<file path="src/rtl/gb_serial.sv">
// Link-port serial controller owning SB (FF01) and SC (FF02).
// Define SERIAL_CAPTURE_EN to add the cap_valid/cap_data logging ports.
module gb_serial #(
  parameter int CLKS_PER_BIT = 512
) (
  input  logic        clk,
  input  logic        reset,
  input  logic [15:0] addr,
  input  logic [7:0]  data_i,
  input  logic        wren,
  output logic [7:0]  data_o,
  output logic        irq_serial,
  output logic        sout,
  input  logic        sin,
  output logic        sclk_o,
  input  logic        sclk_i
`ifdef SERIAL_CAPTURE_EN
  ,
  output logic        cap_valid,
  output logic [7:0]  cap_data
`endif
);

  localparam int DW = (CLKS_PER_BIT > 2) ? $clog2(CLKS_PER_BIT) : 1;
  localparam logic [DW-1:0] DIV_LAST = DW'(CLKS_PER_BIT - 1);
  localparam logic [DW-1:0] DIV_HALF = DW'(CLKS_PER_BIT / 2);

  typedef enum logic [1:0] {
    IDLE,
    XFER_INT,
    XFER_EXT
  } state_t;

  state_t          r_state;
  logic [7:0]      r_sb;
  logic            r_sc_start;
  logic            r_sc_clk;
  logic [2:0]      r_bit_cnt;
  logic [DW-1:0]   r_div_cnt;
  logic            r_irq;
  logic [1:0]      r_sync;
  logic            r_sclk_q;

  state_t          w_state_nxt;
  logic [7:0]      w_sb_nxt;
  logic            w_start_nxt;
  logic            w_clk_nxt;
  logic [2:0]      w_bit_nxt;
  logic [DW-1:0]   w_div_nxt;
  logic            w_irq_nxt;
  logic            w_shift;
  logic            w_wr_sb;
  logic            w_wr_sc;
  logic            w_ext_rise;

  assign w_wr_sb    = wren && (addr == 16'hFF01);
  assign w_wr_sc    = wren && (addr == 16'hFF02);
  assign w_ext_rise = r_sync[1] & ~r_sclk_q;

  always_comb begin
    w_state_nxt = r_state;
    w_sb_nxt    = r_sb;
    w_start_nxt = r_sc_start;
    w_clk_nxt   = r_sc_clk;
    w_bit_nxt   = r_bit_cnt;
    w_div_nxt   = r_div_cnt;
    w_irq_nxt   = 1'b0;
    w_shift     = 1'b0;
    unique case (r_state)
      IDLE: w_div_nxt = '0;
      XFER_INT: begin
        if (r_div_cnt == DIV_LAST) begin
          w_shift   = 1'b1;
          w_div_nxt = '0;
        end else begin
          w_div_nxt = r_div_cnt + DW'(1);
        end
      end
      XFER_EXT: w_shift = w_ext_rise;
      default: w_state_nxt = IDLE;
    endcase
    if (w_shift) begin
      w_sb_nxt  = {r_sb[6:0], sin};
      w_bit_nxt = r_bit_cnt + 3'd1;
      if (r_bit_cnt == 3'd7) begin
        w_state_nxt = IDLE;
        w_start_nxt = 1'b0;
        w_irq_nxt   = 1'b1;
        w_div_nxt   = '0;
      end
    end
    // CPU write to SB beats a coincident shift; bit_cnt still advances
    if (w_wr_sb)
      w_sb_nxt = data_i;
    if (w_wr_sc) begin
      w_start_nxt = data_i[7];
      w_clk_nxt   = data_i[0];
      w_bit_nxt   = 3'd0;
      w_div_nxt   = '0;
      w_irq_nxt   = 1'b0;
      if (!data_i[7])
        w_state_nxt = IDLE;
      else if (data_i[0])
        w_state_nxt = XFER_INT;
      else
        w_state_nxt = XFER_EXT;
    end
  end

  always_ff @(posedge clk) begin
    if (reset) begin
      r_state    <= IDLE;
      r_sb       <= 8'h00;
      r_sc_start <= 1'b0;
      r_sc_clk   <= 1'b0;
      r_bit_cnt  <= 3'd0;
      r_div_cnt  <= '0;
      r_irq      <= 1'b0;
      r_sync     <= 2'b00;
      r_sclk_q   <= 1'b0;
    end else begin
      r_state    <= w_state_nxt;
      r_sb       <= w_sb_nxt;
      r_sc_start <= w_start_nxt;
      r_sc_clk   <= w_clk_nxt;
      r_bit_cnt  <= w_bit_nxt;
      r_div_cnt  <= w_div_nxt;
      r_irq      <= w_irq_nxt;
      r_sync     <= {r_sync[0], sclk_i};
      r_sclk_q   <= r_sync[1];
    end
  end

  assign irq_serial = r_irq;
  assign sout       = (r_state == IDLE) ? 1'b1 : r_sb[7];
  assign sclk_o     = (r_state == XFER_INT) ? (r_div_cnt >= DIV_HALF) : 1'b1;

  always_comb begin
    data_o = 8'hFF;
    if (addr == 16'hFF01)
      data_o = r_sb;
    else if (addr == 16'hFF02)
      data_o = {r_sc_start, 6'b111111, r_sc_clk};
  end

`ifdef SERIAL_CAPTURE_EN
  logic       r_cap_valid;
  logic [7:0] r_cap_data;

  always_ff @(posedge clk) begin
    if (reset) begin
      r_cap_valid <= 1'b0;
      r_cap_data  <= 8'h00;
    end else begin
      r_cap_valid <= w_wr_sc && (data_i == 8'h81);
      if (w_wr_sc && (data_i == 8'h81))
        r_cap_data <= r_sb;
    end
  end

  assign cap_valid = r_cap_valid;
  assign cap_data  = r_cap_data;
`endif

endmodule

</file>
<file path="config.mk">
export PLATFORM = asap7
export DESIGN_NAME = gb_serial
export DESIGN_NICKNAME = d
export VERILOG_FILES = /design/src/rtl/gb_serial.sv
export SDC_FILE = /design/constraint.sdc
export NUM_CORES = 1
export LEC_CHECK = 0
export CORE_MARGIN = 1
export CORE_UTILIZATION = 66
export CORNER = TC
export DETAILED_ROUTE_END_ITERATION = 7
export DONT_BUFFER_PORTS = 1
export GPL_TIMING_DRIVEN = 0
export PLACE_DENSITY = 0.82
export SLEW_MARGIN = 10
export SYNTH_ARGS = -nofsm -noshare
export SYNTH_HDL_FRONTEND = slang
export SYNTH_SLANG_ARGS = --single-unit
</file>
<file path="constraint.sdc">
# times in ps, capacitances in fF
create_clock -name clk -period 490 [get_ports clk]
set_clock_uncertainty 5 [all_clocks]
set_input_delay 49 -clock clk [delete_from_list [all_inputs] [get_ports clk]]
set_output_delay 49 -clock clk [all_outputs]
set_load 5 [all_outputs]
</file>
Word level (Yosys, flattened, before mapping)
Index checks and enable logic that the tools add are counted.
{"block": "op_classes", "add_sub_neg": 2, "order_cmp": 1, "n_eq_ne": 6, "muxes": 22, "n_bitwise": 3, "n_reduce_logical": 10}
{"cell": "16-bit equality test, second input constant", "n": 2}
{"cell": "8-bit 2-to-1 mux", "n": 4}
{"cell": "9-bit 2-to-1 mux", "n": 3}
{"cell": "9-bit one-hot mux with 2 select lines", "n": 1}
{"cell": "2-bit 2-to-1 mux", "n": 6}
{"cell": "9-bit by 1-bit adder with 9-bit output, second input constant", "n": 1}
{"cell": "9-bit equality test, second input constant", "n": 1}
{"cell": "9-bit greater-or-equal comparator, second input constant", "n": 1}
{"cell": "1-bit 2-to-1 mux", "n": 7}
{"cell": "2-bit nonzero test", "n": 3}
{"cell": "3-bit OR reduction", "n": 2}
{"cell": "3-bit by 1-bit adder with 3-bit output, second input constant", "n": 1}
{"cell": "3-bit equality test, second input constant", "n": 1}
{"cell": "2-bit by 1-bit equality test with 1-bit output, second input constant", "n": 1}
{"cell": "2-bit equality test, second input constant", "n": 1}
{"cell": "1-bit logical AND", "n": 2}
{"cell": "2-bit zero test", "n": 1}
{"cell": "1-bit inverter", "n": 2}
{"cell": "1-bit one-hot mux with 2 select lines", "n": 1}
{"cell": "2-bit AND reduction", "n": 1}
{"cell": "2-bit OR reduction", "n": 1}
{"cell": "1-bit AND", "n": 1}
{"block": "totals", "register_bits": 28, "inputBits": 29, "out_inout_bits": 11, "word_cells": 53}

Logic depth before layout (Yosys ltp)
Gate-level depths: netlist of run 1.
{"block": "logic_depth", "ltp_word": 6, "ltp_mapped": 8, "mapped_depth_nobuf": 5}

Worst setup path after synthesis of run 1
OpenSTA, ideal clock, no wires.
{"block": "synth_path", "kind": "input to output", "from": "in addr[15]", "to": "out data_o[0]", "arrival_ps": 230.5, "required_time_ps": 436.0, "setup_slack_ps": 205.5, "cell_stages": 5, "path_buffers": 1, "path_cell_list": "AND4x1 > AND4x1 > AND4x1 > BUFx2 > AOI22x1"}
{"block": "synth_via", "elab_chain_cells": 3, "word_cells_on_any_way": 4, "classes_between": "eq/ne (2); mux (2)"}
{"item": "from (decl)", "line_no": "8", "text": "input logic [15:0] addr,"}
{"item": "16-bit equality test", "line_no": "142", "text": "else if (addr == 16'hFF02)"}
{"item": "8-bit 2-to-1 mux", "line_no": "142"}
{"item": "8-bit 2-to-1 mux *", "line_no": "140", "text": "if (addr == 16'hFF01)"}
{"item": "to (decl)", "line_no": "11", "text": "output logic [7:0] data_o,"}
Every way passes the cells marked *; elsewhere a longest branch is shown, timed or not.

Worst setup path in the final report of run 1
{"block": "layout_path", "from": "reg r_state[0]", "to": "reg r_div_cnt[6]"}
{"block": "layout_via", "elab_chain_cells": 4, "word_cells_on_any_way": 7, "classes_between": "eq/ne (2); mux (4); reduce/logical (1)"}
{"item": "from (decl)", "line_no": "34", "text": "state_t r_state;"}
{"item": "from (signal assigned)", "line_no": "122", "text": "r_state <= w_state_nxt;"}
{"item": "2-bit by 1-bit equality test with 1-bit output / 2-bit zero test (equally long branches)", "line_no": "69", "text": "unique case (r_state)"}
{"item": "9-bit one-hot mux with 2 select lines", "line_no": "69"}
{"item": "9-bit 2-to-1 mux", "line_no": "85", "text": "if (r_bit_cnt == 3'd7) begin"}
{"item": "9-bit 2-to-1 mux *", "line_no": "82", "text": "if (w_shift) begin"}
{"item": "to (signal assigned)", "line_no": "127", "text": "r_div_cnt <= w_div_nxt;"}
{"item": "to (decl)", "line_no": "39", "text": "logic [DW-1:0] r_div_cnt;"}
Marked as above.
A chain may end at the register's enable or synchronous reset.

==> results of run 1 <==
==> state kept, by name, indices dropped and copies added (netlist names) <==
name        cells
r_div_cnt       9
r_sb            8
r_sc_clk        1
r_bit_cnt       3
r_state         2
r_sync          2
r_sc_start      1
r_sclk_q        1
irq_serial      1
==> layer usage <==
| layer | global-route usage (%) | vias up | part of all wire (%) |
|---|---|---|---|
| M2 | 15.9 | 849 | 34 |
| M3 | 18.6 | 107 | 50 |
| M6 | 0 | 0 | 0 |
| M5 | 2.86 | 0 | 4.4 |
| M7 | 0 | - | 0 |
| M1 | - | 655 | - |
| M4 | 4.06 | 21 | 11 |
==> power by group <==
group          internal, W  switching, W
clock network   0.00000730     0.0000212
logic           0.00000272    0.00000368
registers        0.0000671   0.000000189
==> Yosys cell counts (6+ instances only) <==
library cell and instances:
DFFHQNx1 28, AO21x1 9, OAI21x1 7, OA211x2 13, INVx1 12, NOR2x1 8
OR3x1 6, NAND2x1 19, OA21x2 7, OAI22x1 7, AND2x2 7, OR4x1 7
==> worst max-delay path, cell delays in order, from the launching register on <==
cell and delay [ps]:
DFFHQNx1 75, INVx1 39, OR4x1 51, OAI21x1 47, AO221x1 44, BUFx6f 25
NOR2x2 11
==> metrics by stage <==
stage	power, W	worst slack (ps)	area (um2)	util (%)	hold WS (ps)
floorplan	0.0000746	205	23.2	-	43.6
global placement	0.0000749	190	24.4	73.2	44.2
detailed placement	0.0000750	188	24.4	73.2	44.9
CTS	0.000102	185	25.6	76.7	0.905
global route	0.000105	169	25.7	77.2	0.406
finish	0.000102	179	25.7	77.2	2.96
==> logic make-up after synthesis <==
kind of cell / Yosys count
XOR/XNOR: 5
AO/OA/AOI/OAI: 50
AND/OR/NAND/NOR: 71
flip-flops: 28
buffers and inverters: 21
==> final cells by class <==
type / instances / area (um2)
Timing Repair Buffer: 14 / 1.02
Multi-Input combinational cell: 126 / 13.7
Sequential cell: 28 / 8.16
Clock buffer: 3 / 0.219
Clock inverter: 1 / 0.0729
Buffer: 8 / 0.773
Fill cell: 168 / 7.63
Tap cell: 42 / 1.22
Inverter: 13 / 0.598
==> final timing paths <==
path	startpoint	to	slack, ps	cells past startpoint
worst min register to register	r_sync[0]	r_sync[1]	45	1
worst max register to register	r_state[0]	r_div_cnt[6]	179	6
worst max-delay path	r_state[0]	r_div_cnt[6]	179	6
worst min-delay path	data_i[1]	r_sb[1]	3	3
==> what timing repair did <==
item / in CTS / in global routing
hold endpoints to repair: 13 / 1
hold buffers: 12 / 2
setup buffers: 0 / 0
==> results.md, run 1 <==
- Final Slew Violations: 0
- Worst skew pair latency: 53 ps
- Syn nets: 204
- Crit. End Element: flop
- Hold Violations, Final: 0
- Wire length on M2: 140 um
- Hold Crit Class: in2reg
- DRC: 0
- Post-Syn Area: 23.2 um2
- Share of the synthesized area in the top cell type: 35.2%
- # port buffers: 0
- FP Rows: 21
- Max Root-Sink Buffers: 2
- Max-cap violation count: 0
- Wire per inst: 1.75 um
- Count of unique library cells instantiated by Yosys: 28
- Crit path time final: 311 ps
- Mean Syn Cell Area: 0.133 um2
- Seq/Total Area, Yosys: 35.2%
- Placed insts: 217
- Adder-cell share of the synthesized area: 0%
- GR Util All Layers: 8.52%
- ANT nets after route: 0
- # diodes: 0
- CTS H-tree lvls: 1
- WL M3: 205 um
- Synthesis-to-finish area growth: 10.9%
- Ratio of cells with drive above 1 in the final layout: 36.3%
- Simple-Gate Fraction of Synth Area: 30.2%
- First-pass GRT wire length: 673 um
- Slew headroom: 73.5%
- Ratio of routed vias to standard cells: 6.94
- I/O Pins: 40
- Largest fanout on the critical path: 10
- Largest family of logic cells by synthesized area: simple AND/OR/NAND/NOR gates
- Static Leak: 23.6 nW
- Die area: 62.9 um2
- Leading area contributor after synthesis: DFFHQNx1
- Setup TNS: 0 ps
- Crit path arrival time: 349 ps
- First DRT Iteration DRCs: 18
- Synth Register Bits: 28
- Final Setup Violations: 0
- Clock tree from TritonCTS: done
- Compound-cell area share of the yosys netlist: 25.3%
- Layout net count: 223
- Die H: 7.93 um
- Sink Count: 28
- Most common cell after layout, fill and taps aside: DFFHQNx1
- Worst setup path class: reg2reg
- Prevailing post-synth register cell: DFFHQNx1
- DP HPWL: 316 um
- Fmax: 3.22 GHz
- Post-CTS sizing: 0
- Vias after detailed routing: 1,632
- XOR/XNOR Fraction of Synth Area: 3.45%
- VDD IR max: 0.00419 V
- Routed WL: 411 um
- CP required: 528 ps
- CORE AREA: 33.4 um2
- Commonest cells after routing, fill and taps aside: DFFHQNx1 (28), BUFx2 (20), NAND2x1 (19)
- FFs w/ async S/R, synth: 0%
- Drt pass-1 iters: 3
- Pwr dens: 3970 mW/mm2
- Crit share post-route: 63.4%
- CP Launch Type: flop
- Initial Util: 69.5%
- Num CTS Buffers: 3
- Status: complete, no violations
- Die Span X: 7.93 um
- Post-Synthesis Cells: 175
- Largest net degree at the start of global routing: 17
- CTS Root Cell: BUFx2
- Number of global-route vias before repair: 1,639
- Grt total ovfl: 0
- Measured slew at the worst slew-check pin: 84.7 ps
- M4 WL post-DR: 46 um
- Synth warn: 1
- Unrepaired setup endpoints after global routing: false
- Gpl congestion: 0.531
- Layout Cells excl Fill: 235
- Clk pin slew, worst setup/hold paths: 48 ps
- Largest cells by area after synthesis: DFFHQNx1 (35%), NAND2x1 (7.2%), OA211x2 (6.5%)
Note: power is estimated with default switching activity, not from simulation.
==> inputs of run 2 (changes only) <==
--- a/config.mk
+++ b/config.mk
@@ -6,12 +6,12 @@
 export NUM_CORES = 1
 export LEC_CHECK = 0
 export CORE_MARGIN = 1
-export CORE_UTILIZATION = 66
+export CORE_UTILIZATION = 56
 export CORNER = TC
 export DETAILED_ROUTE_END_ITERATION = 7
 export DONT_BUFFER_PORTS = 1
 export GPL_TIMING_DRIVEN = 0
-export PLACE_DENSITY = 0.82
+export PLACE_DENSITY = 0.74
 export SLEW_MARGIN = 10
 export SYNTH_ARGS = -nofsm -noshare
 export SYNTH_HDL_FRONTEND = slang
==> constraint.sdc (replaced) <==
# times in ps, capacitances in fF
create_clock -name clk -period 270 [get_ports clk]
set_clock_uncertainty 5 [all_clocks]
set_input_delay 27 -clock clk [delete_from_list [all_inputs] [get_ports clk]]
set_output_delay 27 -clock clk [all_outputs]
set_load 5 [all_outputs]
==> run 2 against run 1 <==
  * Maximum frequency rose by 17%
  * Wire length increased by 10%
  * Design area grew 9.2%
  * Combinational power grew to 2.6 times the previous value
  * Critical path depth unchanged
  * Die area up 13%
  * Clock power increased by 93%
  * Worst setup slack got worse by 170 ps
  * Sequential power grew 81%
  * Critical endpoint is now r_sb[3]
  * Largest cell class unchanged
==> results.md, run 2 (synthesis results as in run 1) <==
- CP required: 302 ps
- Filler cell count in the final layout: 213
- Slew headroom: 72.4%
- Static Leak: 27.3 nW
- Layout net count: 250
- Vias after detailed routing: 1,786
- First DRT Iteration DRCs: 27
- Drt pass-1 iters: 3
- Synthesis-to-finish area growth: 21.2%
- Num CTS Buffers: 3
- Placed instance area: 24.6 um2
- Register Area: 8.16 um2
- Area of the multi-input gates: 13.7 um2
- Largest net degree at the start of global routing: 16
- Ratio of cells with drive above 1 in the final layout: 45.0%
- Die H: 8.44 um
- Hold Crit Class: in2reg
- VDD IR max: 0.00292 V
- Final Setup Violations: 0
- Largest fanout on the critical path: 10
- Hold Violations, Final: 0
- Pwr dens: 6890 mW/mm2
- Commonest cells after routing, fill and taps aside: BUFx2 (38), DFFHQNx1 (28), NAND2x1 (19)
- Layout Cells excl Fill: 266
- Clk pin slew, worst setup/hold paths: 47 ps
- Placed insts: 221
- Max Root-Sink Buffers: 2
- Max-cap violation count: 0
- Top reg by flops: r_div_cnt
- CTS H-tree lvls: 1
- Top flop regs: r_div_cnt: 9 flops, r_sb: 8 flops, r_bit_cnt: 3 flops
- Worst setup path class: reg2reg
- Final Slew Violations: 0
- CTS Root Cell: BUFx2
- Slowest stage cell on the critical path: DFFHQNx1
- Slowest cell delay on critical path: 66 ps
- # diodes: 0
- ANT nets after route: 0
- Worst path buffer plus inverter count: 1
- CORE AREA: 39.6 um2
- Wire per inst: 1.70 um
- Die Span X: 8.44 um
- Die area: 71.2 um2
- I/O Pins: 40
- Fin area: 28.1 um2
- Worst path cell trace: OR4x1 > OR2x2 > BUFx4f > OA211x2 > AO21x1 > OAI22x1
- Grt total ovfl: 0
- Clock tree from TritonCTS: done
- Crit path time final: 265 ps
- Sink Count: 28
- Crit share post-route: 98.2%
- Crit path arrival time: 297 ps
- Measured slew at the worst slew-check pin: 88.4 ps
- Ratio of routed vias to standard cells: 6.71
- Most common cell after layout, fill and taps aside: BUFx2
- Max reg flops: 9
- First-pass GRT wire length: 745 um
- Crit. End Element: flop
- Post-layout util: 71.1%
- Internal reg-to-reg setup slack: 5 ps
- Initial Util: 58.7%
- Gpl congestion: 0.505
- Number of global-route vias before repair: 1,724
- CP Launch Type: flop
- Unrepaired setup endpoints after global routing: false
- Top delay family on crit path: simple AND/OR/NAND/NOR gates
- # port buffers: 0
- Routed WL: 452 um
- Worst skew pair latency: 52 ps
- GR Util All Layers: 8.34%
- DP HPWL: 321 um
- DRC: 0
- Fmax: 3.77 GHz
- Status: complete, no violations
- FP Rows: 23
-- run 2: what timing repair did --
item                                    CTS  global route
setup buffers                             6             3
hold buffers                             32             0
endpoints found under the hold margin    19             0
endpoints found under the setup margin   17             8
gates resized for setup                   2             1
pin swaps                                 1             2
-- run 2: path summary, 6_finish.rpt --
kind,endpoint,cells after the start,from
worst max register to register,r_sb[3],6,r_div_cnt[0]
worst min register to register,r_sync[1],1,r_sync[0]
worst max-delay path,r_sb[3],6,r_div_cnt[0]
worst min-delay path,r_sb[7],4,data_i[7]
-- run 2: final cells by class --
| cell class | count | area share, % |
|---|---|---|
| inverter | 13 | 2.18 |
| sequential | 28 | 29.0 |
| clock buffer | 4 | 1.19 |
| timing repair buffer | 41 | 11.3 |
| multi-input combinational | 126 | 48.7 |
| tap | 46 | 4.77 |
| buffer | 8 | 2.85 |
-- run 2: routing by layer --
layer  wire, um  vias to the layer above  track usage, %
M7            0                        -               0
M6            0                        0               0
M5           19                        0            2.77
M4           47                       19            3.84
M3          222                      107            16.9
M2          163                      951            17.3
M1            -                      709               -
-- run 2: metrics by stage --
stage / setup TNS, ps / total power (W) / setup slack, ps / hold WS, ps
4_1_cts: 0 / 0.000194 / 0.114 / 0.216
3_3_place_gp: -244 / 0.000136 / -29.5 / 28.3
6_report: 0 / 0.000194 / 4.92 / 0.359
3_5_place_dp: -261 / 0.000136 / -31.3 / 28.6
5_1_grt: 0 / 0.000198 / 0.246 / 0.165
2_1_floorplan: 0 / 0.000135 / 1.68 / 28.0
-- run 2: where the power goes --
| part | switching (W) | internal [W] | leakage, nW |
|---|---|---|---|
| clock network | 0.0000368 | 0.0000183 | 0.341 |
| registers | 0.000000333 | 0.000122 | 6.14 |
| logic | 0.00000835 | 0.00000803 | 20.9 |
| total | 0.0000455 | 0.000148 | 27.3 |
-- run 2: worst register-to-register path: cells and delay by family (launching register included) --
family | cells | stage delay [ps]
AO/OA/AOI/OAI | 3 | 76
buffers and inverters | 1 | 26
flip-flops | 1 | 66
AND/OR/NAND/NOR | 2 | 78
==> inputs of run 3 (changes only) <==
--- a/config.mk
+++ b/config.mk
@@ -11,7 +11,7 @@
 export DETAILED_ROUTE_END_ITERATION = 7
 export DONT_BUFFER_PORTS = 1
 export GPL_TIMING_DRIVEN = 0
-export PLACE_DENSITY = 0.74
+export PLACE_DENSITY = 0.75
 export SLEW_MARGIN = 10
 export SYNTH_ARGS = -nofsm -noshare
 export SYNTH_HDL_FRONTEND = slang
==> run 3 against run 2 <==
  * Critical path depth unchanged
  * Non-clock buffer count shrank 8
  * Register-to-register slack better by 3 ps
  * Sequential power barely moved
  * Utilization shrank 2.0 points
  * Maximum frequency rose by 1.1%
  * Critical endpoint is now r_sb[6]
==> results.md, run 3 (synthesis results as in run 1) <==
- Crit. End Element: flop
- Slowest stage cell on the critical path: DFFHQNx1
- Slew headroom: 73.8%
- Gpl congestion: 0.508
- CTS H-tree lvls: 1
- Number of global-route vias before repair: 1,748
- Most common cell after layout, fill and taps aside: BUFx2
- Worst setup path startpoint: r_div_cnt[6]
- WL M3: 217 um
- Die area: 71.2 um2
- I/O Pins: 40
- CTS Root Cell: BUFx2
- Reg-to-Reg End: r_sb[6]
- Layout net count: 242
- Max-cap violation count: 0
- Routed WL: 431 um
- FP Rows: 23
- Vias after detailed routing: 1,697
- DRC: 0
- Hold Crit Start: data_i[2]
- Final Setup Violations: 0
- Measured slew at the worst slew-check pin: 84.0 ps
- DP HPWL: 324 um
- Synthesis-to-finish area growth: 17.8%
- Pwr dens: 6690 mW/mm2
- Drt pass-1 iters: 3
- Slowest cell delay on critical path: 66 ps
- Worst skew pair latency: 50 ps
- Worst slack at placement: -31.9 ps
- Clock tree from TritonCTS: done
- Die Span X: 8.44 um
- Die H: 8.44 um
- Reg2reg start: r_div_cnt[6]
- Largest net degree at the start of global routing: 15
- Crit path time final: 262 ps
- GR Util All Layers: 8.09%
- VDD IR max: 0.00283 V
- Initial Util: 58.7%
- Status: complete, no violations
- Top reg by flops: r_div_cnt
- Max Root-Sink Buffers: 2
- Wire per inst: 1.68 um
- CORE AREA: 39.6 um2
- Setup TNS: 0 ps
- Worst setup path class: reg2reg
- ANT nets after route: 0
- Reg2reg path depth: 6
- Layout Cells excl Fill: 257
- # diodes: 0
- # port buffers: 0
- CP required: 300 ps
- Grt total ovfl: 0
- Critical Path End: r_sb[6]
- Placed insts: 221
- Max reg flops: 9
- CP Launch Type: flop
- Clk pin slew, worst setup/hold paths: 44 ps
- Commonest cells after routing, fill and taps aside: BUFx2 (31), DFFHQNx1 (28), NAND2x1 (19)
- Post-route worst setup slack: 7.83 ps
- Worst hold margin: 1.61 ps
- First DRT Iteration DRCs: 21
- Largest fanout on the critical path: 10
- Worst path cell trace: OR4x1 > OR2x2 > BUFx4f > OA211x2 > AO21x1 > OAI22x1
- First-pass GRT wire length: 730 um
- Ratio of routed vias to standard cells: 6.60
- Hold Violations, Final: 0
- Static Leak: 26.1 nW
- Wire length on M2: 144 um
- Crit share post-route: 97.1%
- M4 WL post-DR: 49 um
- Unrepaired setup endpoints after global routing: false
- Ratio of cells with drive above 1 in the final layout: 42.2%
- Crit path arrival time: 293 ps
- Num CTS Buffers: 3
- Sink Count: 28
- Final Slew Violations: 0
- Internal reg-to-reg setup slack: 8 ps
- Top flop regs: r_div_cnt: 9 flops, r_sb: 8 flops, r_bit_cnt: 3 flops
- Hold Crit Class: in2reg
- Fmax: 3.81 GHz
run 3: layout make-up:
class / instances / area, um2
Multi-Input combinational cell: 126 / 13.7
Sequential cell: 28 / 8.16
Inverter: 13 / 0.598
Fill cell: 226 / 12.2
Tap cell: 46 / 1.34
Buffer: 8 / 0.802
Clock buffer: 3 / 0.219
Timing Repair Buffer: 33 / 2.52
run 3: per-layer routing:
metal  part of all wire, %  up-vias  global-route usage [%]
M1                       -      692                       -
M2                      33      890                    15.6
M3                      50       94                    17.4
M4                      11       21                    3.90
M5                     4.6        0                    2.46
M6                       0        0                       0
M7                       0        -                       0
run 3: how the worst min path moves through the flow:
stage / endpoint / slack (ps) / cells past startpoint
floorplan: r_sync[0] / 28 / 1
global placement: r_sync[0] / 28 / 1
detailed placement: r_sync[0] / 28 / 1
CTS: r_state[1] / 0.5 / 3
global route: r_sb[5] / 0.2 / 4
finish: r_sb[2] / 2 / 4
run 3: power breakdown:
part / internal (W) / switching [W] / total, W / leakage (nW)
sequential: 0.000122 / 0.000000326 / 0.000122 / 6.14
clock: 0.0000117 / 0.0000341 / 0.0000458 / 0.205
combinational: 0.00000712 / 0.00000790 / 0.0000150 / 19.8
total: 0.000141 / 0.0000423 / 0.000183 / 26.1
run 3: what timing repair did:
| action | CTS | global route |
|---|---|---|
| setup buffers | 7 | 1 |
| endpoints found under the hold margin | 19 | 1 |
| endpoints found under the setup margin | 17 | 4 |
| resized for setup | 1 | 1 |
| hold buffers | 24 | 1 |
| pin swaps | 1 | 2 |
run 3: worst max-delay path: cells and delay by family (launching register included):
| family | cells | cell delay (ps) |
|---|---|---|
| compound gates | 3 | 71 |
| buf+inv | 1 | 26 |
| flops | 1 | 66 |
| simple gates | 2 | 78 |
run 3: per-stage QoR:
stage                     power [W]  instance area [um2]  utilization (%)
after detailed placement   0.000136                 24.6             62.0
final                      0.000183                 27.3             69.1
after global placement     0.000136                 24.6             62.0
after global routing       0.000188                 27.3             69.1
after CTS                  0.000184                 27.1             68.6
after floorplan            0.000135                 23.2                -
